==> config.mk <==
export PLATFORM = ihp-sg13g2
export DESIGN_NAME = ps2_key_assembler
export DESIGN_NICKNAME = d
export VERILOG_FILES = /design/src/rtl/ps2_key_assembler.sv
export SDC_FILE = /design/constraint.sdc
export NUM_CORES = 1
export LEC_CHECK = 0
export BUFFER_PORTS_ARGS = -buffer_cell sg13g2_buf_2
export CORE_UTILIZATION = 28
export DETAILED_ROUTE_END_ITERATION = 8
export GPL_ROUTABILITY_DRIVEN = 0
export PLACE_DENSITY = 0.54
export SYNTH_ARGS = -nofsm -noshare
export SYNTH_HDL_FRONTEND = slang
export SYNTH_SLANG_ARGS = --single-unit
export TNS_END_PERCENT = 50
==> constraint.sdc <==
create_clock -name clk_sys -period 4.85 [get_ports clk_sys]
set_input_delay 1.2125 -clock clk_sys [delete_from_list [all_inputs] [get_ports clk_sys]]
set_output_delay 1.2125 -clock clk_sys [all_outputs]
set_load 0.005 [all_outputs]
==> src/rtl/ps2_key_assembler.sv <==
// ps2_key_assembler
//   Deframes raw PS/2 keyboard serial frames into scancode bytes and groups
//   the bytes into complete key events (prefixes, break codes, PrintScreen,
//   Pause). Each completed event is published on ps2_key.
//
// Ports
//   clk_sys      system clock; all logic runs in this domain
//   RESET        asynchronous, active-high reset
//   ps2_clk_in   raw PS/2 clock line (asynchronous)
//   ps2_data_in  raw PS/2 data line (asynchronous)
//   ps2_key      [64] toggles per completed event, [63:0] event bytes,
//                most recent byte in [7:0], zero-filled above the oldest
//   byte_valid   one-cycle pulse per good received byte
//   byte_data    last good byte, held between pulses
//   frame_err    one-cycle pulse on a parity or stop-bit error
module ps2_key_assembler #(
  parameter int unsigned TIMEOUT_CYCLES = 50000,
  parameter int unsigned SYNC_STAGES    = 2
) (
  input  logic        clk_sys,
  input  logic        RESET,
  input  logic        ps2_clk_in,
  input  logic        ps2_data_in,
  output logic [64:0] ps2_key,
  output logic        byte_valid,
  output logic [7:0]  byte_data,
  output logic        frame_err
);

  localparam int unsigned TMO_W = $clog2(TIMEOUT_CYCLES + 1);
  localparam logic [TMO_W-1:0] TMO_LAST = TMO_W'(TIMEOUT_CYCLES - 1);

  // ------------------------------------------------------------------
  // Input synchronisers and falling-edge detect
  // ------------------------------------------------------------------
  logic [SYNC_STAGES-1:0] clk_sync;
  logic [SYNC_STAGES-1:0] data_sync;
  logic                   clk_prev;
  logic                   clk_s;
  logic                   data_s;
  logic                   fall;

  assign clk_s  = clk_sync[SYNC_STAGES-1];
  assign data_s = data_sync[SYNC_STAGES-1];
  assign fall   = clk_prev & ~clk_s;

  // Idle PS/2 lines are high, so the chain resets high to avoid a false edge.
  always_ff @(posedge clk_sys or posedge RESET) begin
    if (RESET) begin
      clk_sync  <= '1;
      data_sync <= '1;
      clk_prev  <= 1'b1;
    end else begin
      clk_sync[0]  <= ps2_clk_in;
      data_sync[0] <= ps2_data_in;
      for (int unsigned i = 1; i < SYNC_STAGES; i++) begin
        clk_sync[i]  <= clk_sync[i-1];
        data_sync[i] <= data_sync[i-1];
      end
      clk_prev <= clk_s;
    end
  end

  // ------------------------------------------------------------------
  // Deframer: bit 0 start, 1-8 data LSB first, 9 odd parity, 10 stop
  // ------------------------------------------------------------------
  logic [3:0]       bit_cnt;
  logic [7:0]       shreg;
  logic             par_bit;
  logic [TMO_W-1:0] tmo_cnt;

  always_ff @(posedge clk_sys or posedge RESET) begin
    if (RESET) begin
      bit_cnt    <= '0;
      shreg      <= '0;
      par_bit    <= 1'b0;
      tmo_cnt    <= '0;
      byte_valid <= 1'b0;
      byte_data  <= '0;
      frame_err  <= 1'b0;
    end else begin
      byte_valid <= 1'b0;
      frame_err  <= 1'b0;
      if (fall) begin
        tmo_cnt <= '0;
        case (bit_cnt)
          4'd0: begin
            // A high start bit is line noise: stay idle, no error.
            if (!data_s) bit_cnt <= 4'd1;
          end
          4'd1, 4'd2, 4'd3, 4'd4, 4'd5, 4'd6, 4'd7, 4'd8: begin
            shreg   <= {data_s, shreg[7:1]};
            bit_cnt <= bit_cnt + 4'd1;
          end
          4'd9: begin
            par_bit <= data_s;
            bit_cnt <= 4'd10;
          end
          4'd10: begin
            bit_cnt <= '0;
            if (data_s && (^{shreg, par_bit})) begin
              byte_valid <= 1'b1;
              byte_data  <= shreg;
            end else begin
              frame_err <= 1'b1;
            end
          end
          default: bit_cnt <= '0;
        endcase
      end else if (bit_cnt != 4'd0) begin
        // Stalled mid-frame: silently drop the partial frame.
        if (tmo_cnt == TMO_LAST) begin
          bit_cnt <= '0;
          tmo_cnt <= '0;
        end else begin
          tmo_cnt <= tmo_cnt + 1'b1;
        end
      end else begin
        tmo_cnt <= '0;
      end
    end
  end

  // ------------------------------------------------------------------
  // Event assembler
  // ------------------------------------------------------------------
  typedef enum logic [1:0] {
    IDLE,
    ACCUM,
    PAUSE
  } asm_state_t;

  asm_state_t  state;
  // Only seven bytes are stored: the eighth byte of the window is always
  // the incoming one, and any event reaching it either completes or
  // drops the oldest byte, so a stored eighth byte is never observed.
  logic [55:0] ev_buf;
  logic [2:0]  ev_cnt;
  logic [63:0] shifted;
  logic        is_prefix;
  logic        is_prtsc_cont;

  always_comb begin
    shifted       = {ev_buf, byte_data};
    is_prefix     = (byte_data == 8'hE0) || (byte_data == 8'hF0);
    is_prtsc_cont = (shifted == 64'h0000_0000_0000_E012) ||
                    (shifted == 64'h0000_0000_00E0_F07C);
  end

  always_ff @(posedge clk_sys or posedge RESET) begin
    if (RESET) begin
      state   <= IDLE;
      ev_buf  <= '0;
      ev_cnt  <= '0;
      ps2_key <= '0;
    end else if (frame_err) begin
      state  <= IDLE;
      ev_buf <= '0;
      ev_cnt <= '0;
    end else if (byte_valid) begin
      case (state)
        IDLE: begin
          if (byte_data == 8'hE1) begin
            ev_buf <= {48'h0, byte_data};
            ev_cnt <= 3'd1;
            state  <= PAUSE;
          end else if (is_prefix) begin
            ev_buf <= {48'h0, byte_data};
            state  <= ACCUM;
          end else begin
            ps2_key <= {~ps2_key[64], 56'h0, byte_data};
            ev_buf  <= '0;
            ev_cnt  <= '0;
          end
        end
        ACCUM: begin
          if (is_prefix || is_prtsc_cont) begin
            ev_buf <= shifted[55:0];
          end else begin
            ps2_key <= {~ps2_key[64], shifted};
            ev_buf  <= '0;
            ev_cnt  <= '0;
            state   <= IDLE;
          end
        end
        PAUSE: begin
          if (ev_cnt == 3'd7) begin
            ps2_key <= {~ps2_key[64], shifted};
            ev_buf  <= '0;
            ev_cnt  <= '0;
            state   <= IDLE;
          end else begin
            ev_buf <= shifted[55:0];
            ev_cnt <= ev_cnt + 3'd1;
          end
        end
        default: begin
          ev_buf <= '0;
          ev_cnt <= '0;
          state  <= IDLE;
        end
      endcase
    end
  end

endmodule
==> metrics.cfg, run 1 <==
[layout]
n_antenna_cell = 0
final_util = 0.3283
seq_area_um2 = 8328
area_delta_synth_final_pct = 15.74
final_net_count = 893
final_layout_size_suffix_gt1_frac = 0.1494
multi_input_area_um2 = 5175
fillers = 3263

[setup_path]
path_cells = buf_2 > inv_1 > buf_1 > buf_1 > buf_1 > buf_1
worstPathArrival_ns = 2.38
crit_fanout = 8
rr_worst_depth = 9
cp_slowest_cell = buf_1
cpPeakStageDelay_ns = 0.24
reg2reg_from = ev_buf[8]$_DFFE_PP0P_
crit_path_end_kind = asynchronous set/reset pin
crit_type = in2async
worstSetupStartpointType = input port
cp.required_ns = 5.05
r2r_slack_ns = 2.77
crit_path_frequent_cell = buf_1
worstReg2RegEnd = ps2_key[52]$_DFFE_PP0P_

[clocking]
hold_buffers = 0
cts-root-buf = buf_8
cts_max_level = 5
clk_pin_slew_ns = 0.03
cts_resized = 0
cts_setup_buffers = 0
cts_buffer_depth = 3
clkLatencyLatePin_ns = 0.37
cts.sinks = 170
cts_buffers = 49
cts_tree = built

[timing]
hold_slack_ns = 0.1872
drv_slew = 0
fmax_mhz = 458.0
worst_pin_slew_ns = 0.3078
fin_crit_ns = 2.183
fin_worst_skew_ns = 0.009600
setup_violations = 0
maxSlewHeadroom = 0.8772
rsz0062_at_grt = false
tns_ns = 0
fin_crit_sh = 0.4502
hold_viol_final = 0
drv_fanout = 1

[grt]
grt_max_degree = 17
overflow = 0
grt_pass1_vias = 6220
grt_use_total = 0.05316
antenna_found_initial = 0
grt_pass1_wl_um = 42400

[logic_synthesis]
yosysSeqAreaShare = 0.5861
synth_area_um2 = 14210
yosysUniqueCellTypes = 33
synth-compound-area-share = 0.1070
yosys.area.top_type = dfrbpq_1
synth-simple-area-share = 0.1984
netlist.area_leader.share = 0.5861
yosysMostFrequentCell = dfrbpq_1
synth_comb_area_leader = simple AND/OR/NAND/NOR gates
syn_avg_cell_area_um2 = 19.41
ys.flop_type = dfrbpq_1
synth_mux_area_frac = 0.03320
syn-num-nets = 736
synth_cells = 732
ys_top_cells_by_count = dfrbpq_1, nor2_1, nand2_1
ys_seq_elements = 170
synth-xor-area-share = 0.02554
yosys_warnings = 1
ys_top_cells_by_area = dfrbpq_1, a21o_1, nand3b_1

[floorplan]
die_y_um = 260.3
die_w_um = 260.3
core_region_area_um2 = 50100
die-area_um2 = 67750
num_rows = 59
initial_core_util = 0.2836
tapCellCount = 0
io_pins = 79

[min_path]
min_path_cells = 0
min_from = data_sync[0]$_DFF_PP1_
hp-class = reg2reg
whs_endpoint = data_sync[1]$_DFF_PP1_

[placement]
hpwl_um = 20410
numPortBuffers = 78

[status]
status = finished, violations left
violations = max-fanout violations

[detailed_routing]
avgRoutedWirePerCell_um = 30.27
first_pass_iters = 4
via_per_inst = 6.278
drtIter0Drc = 221
postRouteAntennaNets = 0
wl_um = 27150
num_vias = 5631
drc_errors = 0

[pwr]
powerDensity_nw_per_um2 = 218.5
total_power_mw = 3.594
p_leak_nw = 2185
vdd_drop_max_mv = 5.528

[flow_run]
maxCapViolCount = 0

==> worst max path at each step <==
stage                              from                      end  slack [ns]
6_report                          RESET   ps2_key[0]$_DFFE_PP0P_        2.67
5_1_grt        byte_data[7]$_DFFE_PP0P_  ps2_key[26]$_DFFE_PP0P_        2.49
4_1_cts                           RESET   ps2_key[0]$_DFFE_PP0P_        2.64
3_5_place_dp                      RESET   ps2_key[2]$_DFFE_PP0P_        2.24
3_3_place_gp                      RESET   ps2_key[2]$_DFFE_PP0P_        2.25
2_1_floorplan                     RESET   bit_cnt[0]$_DFFE_PP0P_        0.54
==> final cells by class <==
| cell class | count | area share |
|---|---|---|
| Sequential cell | 170 | 0.5063 |
| Multi-Input combinational cell | 492 | 0.3146 |
| Clock buffer | 49 | 0.09145 |
| Timing Repair Buffer | 158 | 0.07832 |
| Inverter | 18 | 0.005957 |
| Clock inverter | 10 | 0.003309 |
==> metrics by stage <==
step / setup WS, ns / instances / instance area, um2
after global placement: 2.253 / 838 / 14890
after floorplan: 0.5397 / 732 / 14210
after CTS: 2.640 / 897 / 16450
after detailed placement: 2.242 / 838 / 14890
after global routing: 2.489 / 897 / 16450
final: 2.667 / 897 / 16450
==> layout by cell type (no fill, tap or decap), drive strengths merged, types with 17 or more instances in the layout <==
cell	n
buf	207
dfrbpq	170
nor2	75
nand2	69
o21ai	63
a21o	61
nand3b	51
inv	28
mux2	26
nor3	20
nor4	17
==> flip-flops by register name, indices dropped and copies added, names as in the netlist <==
name and cells:
ps2_key 65, ev_buf 56, tmo_cnt 16, byte_data 8, shreg 8, bit_cnt 4, ev_cnt 3, clk_sync 2
data_sync 2, state 2, byte_valid 1, clk_prev 1, frame_err 1, par_bit 1
==> cells by family after synthesis <==
logic type / Yosys count
xor+xnor: 25
buf+inv: 70
mux: 26
flops: 170
simple gates: 302
compound gates: 139
==> critical path: cells and delay by family <==
kind	cells	cell delay, ns
buf+inv	6	1.17
==> power breakdown <==
group          switching, mW  internal [mW]
sequential            0.0365           1.96
clock                  0.461          0.984
combinational         0.0775         0.0704
total                  0.575           3.02
==> per-layer routing <==
metal / GRT usage / vias to the layer above / wire [um]
Metal5: 0 / - / 0
Metal4: 0 / 0 / 184
Metal3: 0.08797 / 49 / 12310
Metal2: 0.1286 / 2591 / 14660
Metal1: - / 2991 / -
No activity file was read; power rests on OpenSTA's default activity.
==> run 2: changes to the inputs <==
- PLACE_DENSITY: 0.54 -> 0.56
- clock period: 4.85 -> 1.8 ns (I/O delays scaled with it)
==> run 2 against run 1 <==
  * Final area rose by 1.8%
  * Largest cell class unchanged
  * Core utilization rose by 0.59 points
  * Sequential power rose to 2.7 times the previous value
  * Flip-flop and latch count did not move
  * Critical endpoint is now ps2_key[55]$_DFFE_PP0P_
  * Final cell count rose by 2.3%
  * Non-clock buffer count rose by 21
  * Largest power group unchanged
  * The run still ends with max-fanout violations unresolved
==> metrics.cfg, run 2 (same netlist as run 1, synthesis figures left out) <==
[clocking]
cts-root-buf = buf_8
cts_max_level = 5
cts_buffers = 49
clkLatencyLatePin_ns = 0.37
cts_tree = built
hold_buffers = 0
cts.sinks = 170
clk_pin_slew_ns = 0.03
cts_buffer_depth = 3

[grt]
antenna_found_initial = 0
grt_pass1_wl_um = 43930
grt_max_degree = 17
grt_use_total = 0.05578
overflow = 0
grt_pass1_vias = 6337

[detailed_routing]
routed-wl-metal4_um = 490
num_vias = 5838
wl_metal3_um = 12940
wl_metal2_um = 14620
avgRoutedWirePerCell_um = 30.56
drtIter0Drc = 286
via_per_inst = 6.359
drc_errors = 0
postRouteAntennaNets = 0
wl_um = 28050
first_pass_iters = 4

[pwr]
p_leak_nw = 2174
powerDensity_nw_per_um2 = 579.0
vdd_drop_max_mv = 8.770

[layout]
fillers = 3230
layout_commonest_cell = dfrbpq_1
reg_top3 = ps2_key (65), ev_buf (56), tmo_cnt (16)
largest_reg_flops = 65
final_cell_mix = dfrbpq_1, buf_1, buf_2, nor2_1, nand2_1
area_delta_synth_final_pct = 17.81
final_layout_size_suffix_gt1_frac = 0.1678
top_register = ps2_key
final_net_count = 914
final_util = 0.3342
n_antenna_cell = 0

[timing]
tns_ns = 0
fin_crit_sh = 0.8893
drv_fanout = 1
worst_pin_slew_ns = 0.2851
drv_slew = 0
maxSlewHeadroom = 0.8863
fin_crit_ns = 1.601
setup_violations = 0
hold_viol_final = 0
rsz0062_at_grt = false
fin_worst_skew_ns = 0.007569
fmax_mhz = 624.7
hold_slack_ns = 0.1833
setup_ws_ns = 0.1993

[setup_path]
worstPathArrival_ns = 1.85
cp_top_family = buffers and inverters
crit_path_frequent_cell = buf_1
crit_buf_inv = 5
crit_fanout = 8
worstSetupStartpointType = register
path_cells = buf_1 > buf_1 > o21ai_1 > a21oi_1 > o21ai_1 > nand2b_2 > buf_8 > buf_2 > buf_1 > a21o_1
cpPeakStageDelay_ns = 0.20
crit_path_end_kind = register
cp_slowest_cell = nand2b_2
cp.required_ns = 2.05
crit_type = reg2reg

[flow_run]
maxCapViolCount = 0

[placement]
dpl_worst_slack_ns = 0.03438
hpwl_um = 21200
numPortBuffers = 78

[floorplan]
num_rows = 59
die-area_um2 = 67750
die_y_um = 260.3
die_w_um = 260.3
core_region_area_um2 = 50100
tapCellCount = 0
initial_core_util = 0.2836
io_pins = 79

[min_path]
hp-class = in2reg

[status]
status = finished, violations left
violations = max-fanout violations

run 2: stage by stage:
stage,power [mW],std cells,instance area (um2)
after floorplan,5.731,732,14220
after global placement,5.831,858,15140
after detailed placement,5.836,859,15150
after CTS,9.752,918,16710
after global routing,9.990,918,16740
final,9.694,918,16740
run 2: timing repair:
action / 4_1_cts / 5_1_grt
endpoints found under the setup margin: 0 / 81
setup buffers: 0 / 0
resized for setup: 0 / 5
run 2: area by class of cell:
| class | count | area (um2) | area share |
|---|---|---|---|
| clock buffers | 49 | 1504 | 0.08984 |
| clock inverters | 10 | 54.43 | 0.003251 |
| inverters | 18 | 103.4 | 0.006178 |
| multi-input cells | 492 | 5204 | 0.3108 |
| flip-flops and latches | 170 | 8330 | 0.4976 |
| repair buffers | 179 | 1546 | 0.09234 |
run 2: worst paths after layout:
check,slack [ns],to,depth (start not counted),startpoint
worst max-delay path,0.20,ps2_key[55]$_DFFE_PP0P_,10,byte_data[0]$_DFFE_PP0P_
worst min register to register,0.19,clk_sync[1]$_DFF_PP1_,0,clk_sync[0]$_DFF_PP1_
worst max register to register,0.20,ps2_key[55]$_DFFE_PP0P_,10,byte_data[0]$_DFFE_PP0P_
max in group asynchronous,0.87,ps2_key[54]$_DFFE_PP0P_,5,RESET
min in group asynchronous,0.34,ps2_key[30]$_DFFE_PP0P_,2,RESET
worst min-delay path,0.18,data_sync[0]$_DFF_PP1_,2,ps2_data_in
run 2: layer usage:
layer,track usage,part of all wire,up-vias
Metal1,-,-,3035
Metal2,0.1345,0.52,2721
Metal3,0.09259,0.46,82
Metal4,0.00006345,0.017,0
Metal5,0,0,-
run 2: power by group:
| part | switching (mW) | internal [mW] |
|---|---|---|
| Sequential | 0.0940 | 5.29 |
| Clock | 1.25 | 2.65 |
| Combinational | 0.211 | 0.195 |
| Total | 1.56 | 8.14 |
==> run 3: changes to the inputs <==
- CORE_ASPECT_RATIO: default -> 0.75
==> run 3 against run 2 <==
  * The flow still finishes with violations (max-fanout violations)
  * Non-clock buffer count grew 6
  * Wire length grew 0.94%
  * Critical path depth down 2
  * Die area up 0.24%
  * Sequential share of layout area increased by 0.076 points
  * Flip-flop and latch count did not move
  * Largest power group unchanged
  * Register-to-register slack about the same
  * Highest routed layer unchanged
==> metrics.cfg, run 3 (same netlist as run 1, synthesis figures left out) <==
[timing]
setup_violations = 0
worst_pin_slew_ns = 0.2935
fin_crit_ns = 1.614
drv_fanout = 1
fin_worst_skew_ns = 0.01437
rsz0062_at_grt = false
fmax_mhz = 619.7
tns_ns = 0
setup_ws_ns = 0.1864
fin_crit_sh = 0.8965
maxSlewHeadroom = 0.8829
hold_slack_ns = 0.1836
drv_slew = 0
hold_viol_final = 0

[setup_path]
crit_fanout = 8
critPathLaunch = ev_buf[20]$_DFFE_PP0P_
crit_type = reg2reg
crit_buf_inv = 2
crit_path_frequent_cell = nand3_1
endpoint = ps2_key[48]$_DFFE_PP0P_
worstSetupStartpointType = register
cp.required_ns = 2.06
cpPeakStageDelay_ns = 0.29
rr_worst_depth = 8
cp_slowest_cell = nor4_1
r2r_slack_ns = 0.19
crit_cells = 8
worstReg2RegEnd = ps2_key[48]$_DFFE_PP0P_
cp_top_family = simple AND/OR/NAND/NOR gates
path_cells = nor4_1 > nand3_1 > nor2_1 > nand3_1 > nand2b_2 > buf_4 > buf_1 > a21o_1
reg2reg_from = ev_buf[20]$_DFFE_PP0P_
crit_path_end_kind = register
worstPathArrival_ns = 1.88

[placement]
dpl_cell_area_um2 = 15130
numPortBuffers = 78
dp_cells = 862
hpwl_um = 21550
dpl_worst_slack_ns = 0.1192

[detailed_routing]
wl_metal2_um = 12400
wl_metal3_um = 15690
first_pass_iters = 4
num_vias = 5903
postRouteAntennaNets = 0
routed-wl-metal4_um = 228
drc_errors = 0
wl_um = 28320
drtIter0Drc = 212
avgRoutedWirePerCell_um = 30.65
via_per_inst = 6.389

[layout]
top_register = ps2_key
reg_top3 = ps2_key (65), ev_buf (56), tmo_cnt (16)
final_cell_mix = dfrbpq_1, buf_2, buf_1, nor2_1, nand2_1
final_area_um2 = 16710
final_net_count = 920
n_antenna_cell = 0
finalNonFillerCells = 924
largest_reg_flops = 65
final_layout_size_suffix_gt1_frac = 0.1656
layout_commonest_cell = dfrbpq_1
area_delta_synth_final_pct = 17.61
final_util = 0.3338

[clocking]
cts_max_level = 5
cts_tree = built
clkLatencyLatePin_ns = 0.38
clk_pin_slew_ns = 0.03
cts_buffers = 49
cts_resized = 0
cts.sinks = 170
cts-root-buf = buf_8
cts_buffer_depth = 3

[grt]
grt_max_degree = 17
grt_pass1_vias = 6549
antenna_found_initial = 0
grt_use_total = 0.05550
overflow = 0
grt_pass1_wl_um = 43730

[floorplan]
die_w_um = 295.1
initial_core_util = 0.2839
tapCellCount = 0
io_pins = 79
num_rows = 51
die_y_um = 230.1
die-area_um2 = 67910
core_region_area_um2 = 50060

[status]
violations = max-fanout violations
status = finished, violations left

[pwr]
p_clk_frac = 0.403
total_power_mw = 9.705
vdd_drop_max_mv = 22.26
p_int_mw = 8.136
switching_share = 0.1615
power_frac_comb = 0.042
seqPwrFrac = 0.555
p_leak_nw = 2181
p_switching_mw = 1.567
powerDensity_nw_per_um2 = 580.7

[flow_run]
maxCapViolCount = 0

[min_path]
hp-class = in2reg

-- run 3: metal layers --
metal	share of wire	global-route usage	vias up
Metal1	-	-	3041
Metal2	0.44	0.1111	2810
Metal3	0.55	0.1101	52
Metal4	0.0081	0	0
Metal5	0	0	-
-- run 3: worst min path at each step --
stage	start	endpoint	slack (ns)	cells after the start
2_1_floorplan	clk_sync[0]$_DFF_PP1_	clk_sync[1]$_DFF_PP1_	0.18	0
3_3_place_gp	clk_sync[0]$_DFF_PP1_	clk_sync[1]$_DFF_PP1_	0.18	0
3_5_place_dp	data_sync[0]$_DFF_PP1_	data_sync[1]$_DFF_PP1_	0.18	0
4_1_cts	ps2_data_in	data_sync[0]$_DFF_PP1_	0.16	2
5_1_grt	ps2_data_in	data_sync[0]$_DFF_PP1_	0.17	2
6_report	ps2_data_in	data_sync[0]$_DFF_PP1_	0.18	2
-- run 3: final cells by class --
| type | instances | area [um2] |
|---|---|---|
| sequential | 170 | 8328 |
| fill | 3200 | 33350 |
| clock buffer | 49 | 1504 |
| clock inverter | 10 | 54.43 |
| inverter | 18 | 103.4 |
| timing repair buffer | 185 | 1548 |
| multi-input combinational | 492 | 5175 |
-- run 3: worst register-to-register path: cells and delay by family, from the launching register on --
family,cells,stage delay (ns)
compound gates,1,0.14
buf+inv,2,0.29
flops,1,0.20
simple gates,5,0.88
-- run 3: timing repair --
action                                  4_1_cts  5_1_grt
setup buffers                                 0        3
endpoints found under the setup margin        0       22
hold buffers                                  0        0
-- run 3: power groups by stage --
| stage | logic [mW] | clock network (mW) | registers [mW] |
|---|---|---|---|
| 6_report | 0.405 | 3.92 | 5.38 |
| 5_1_grt | 0.457 | 4.13 | 5.40 |
| 4_1_cts | 0.413 | 3.95 | 5.39 |
| 3_5_place_dp | 0.410 | 0 | 5.43 |
| 3_3_place_gp | 0.409 | 0 | 5.43 |
| 2_1_floorplan | 0.341 | 0 | 5.39 |
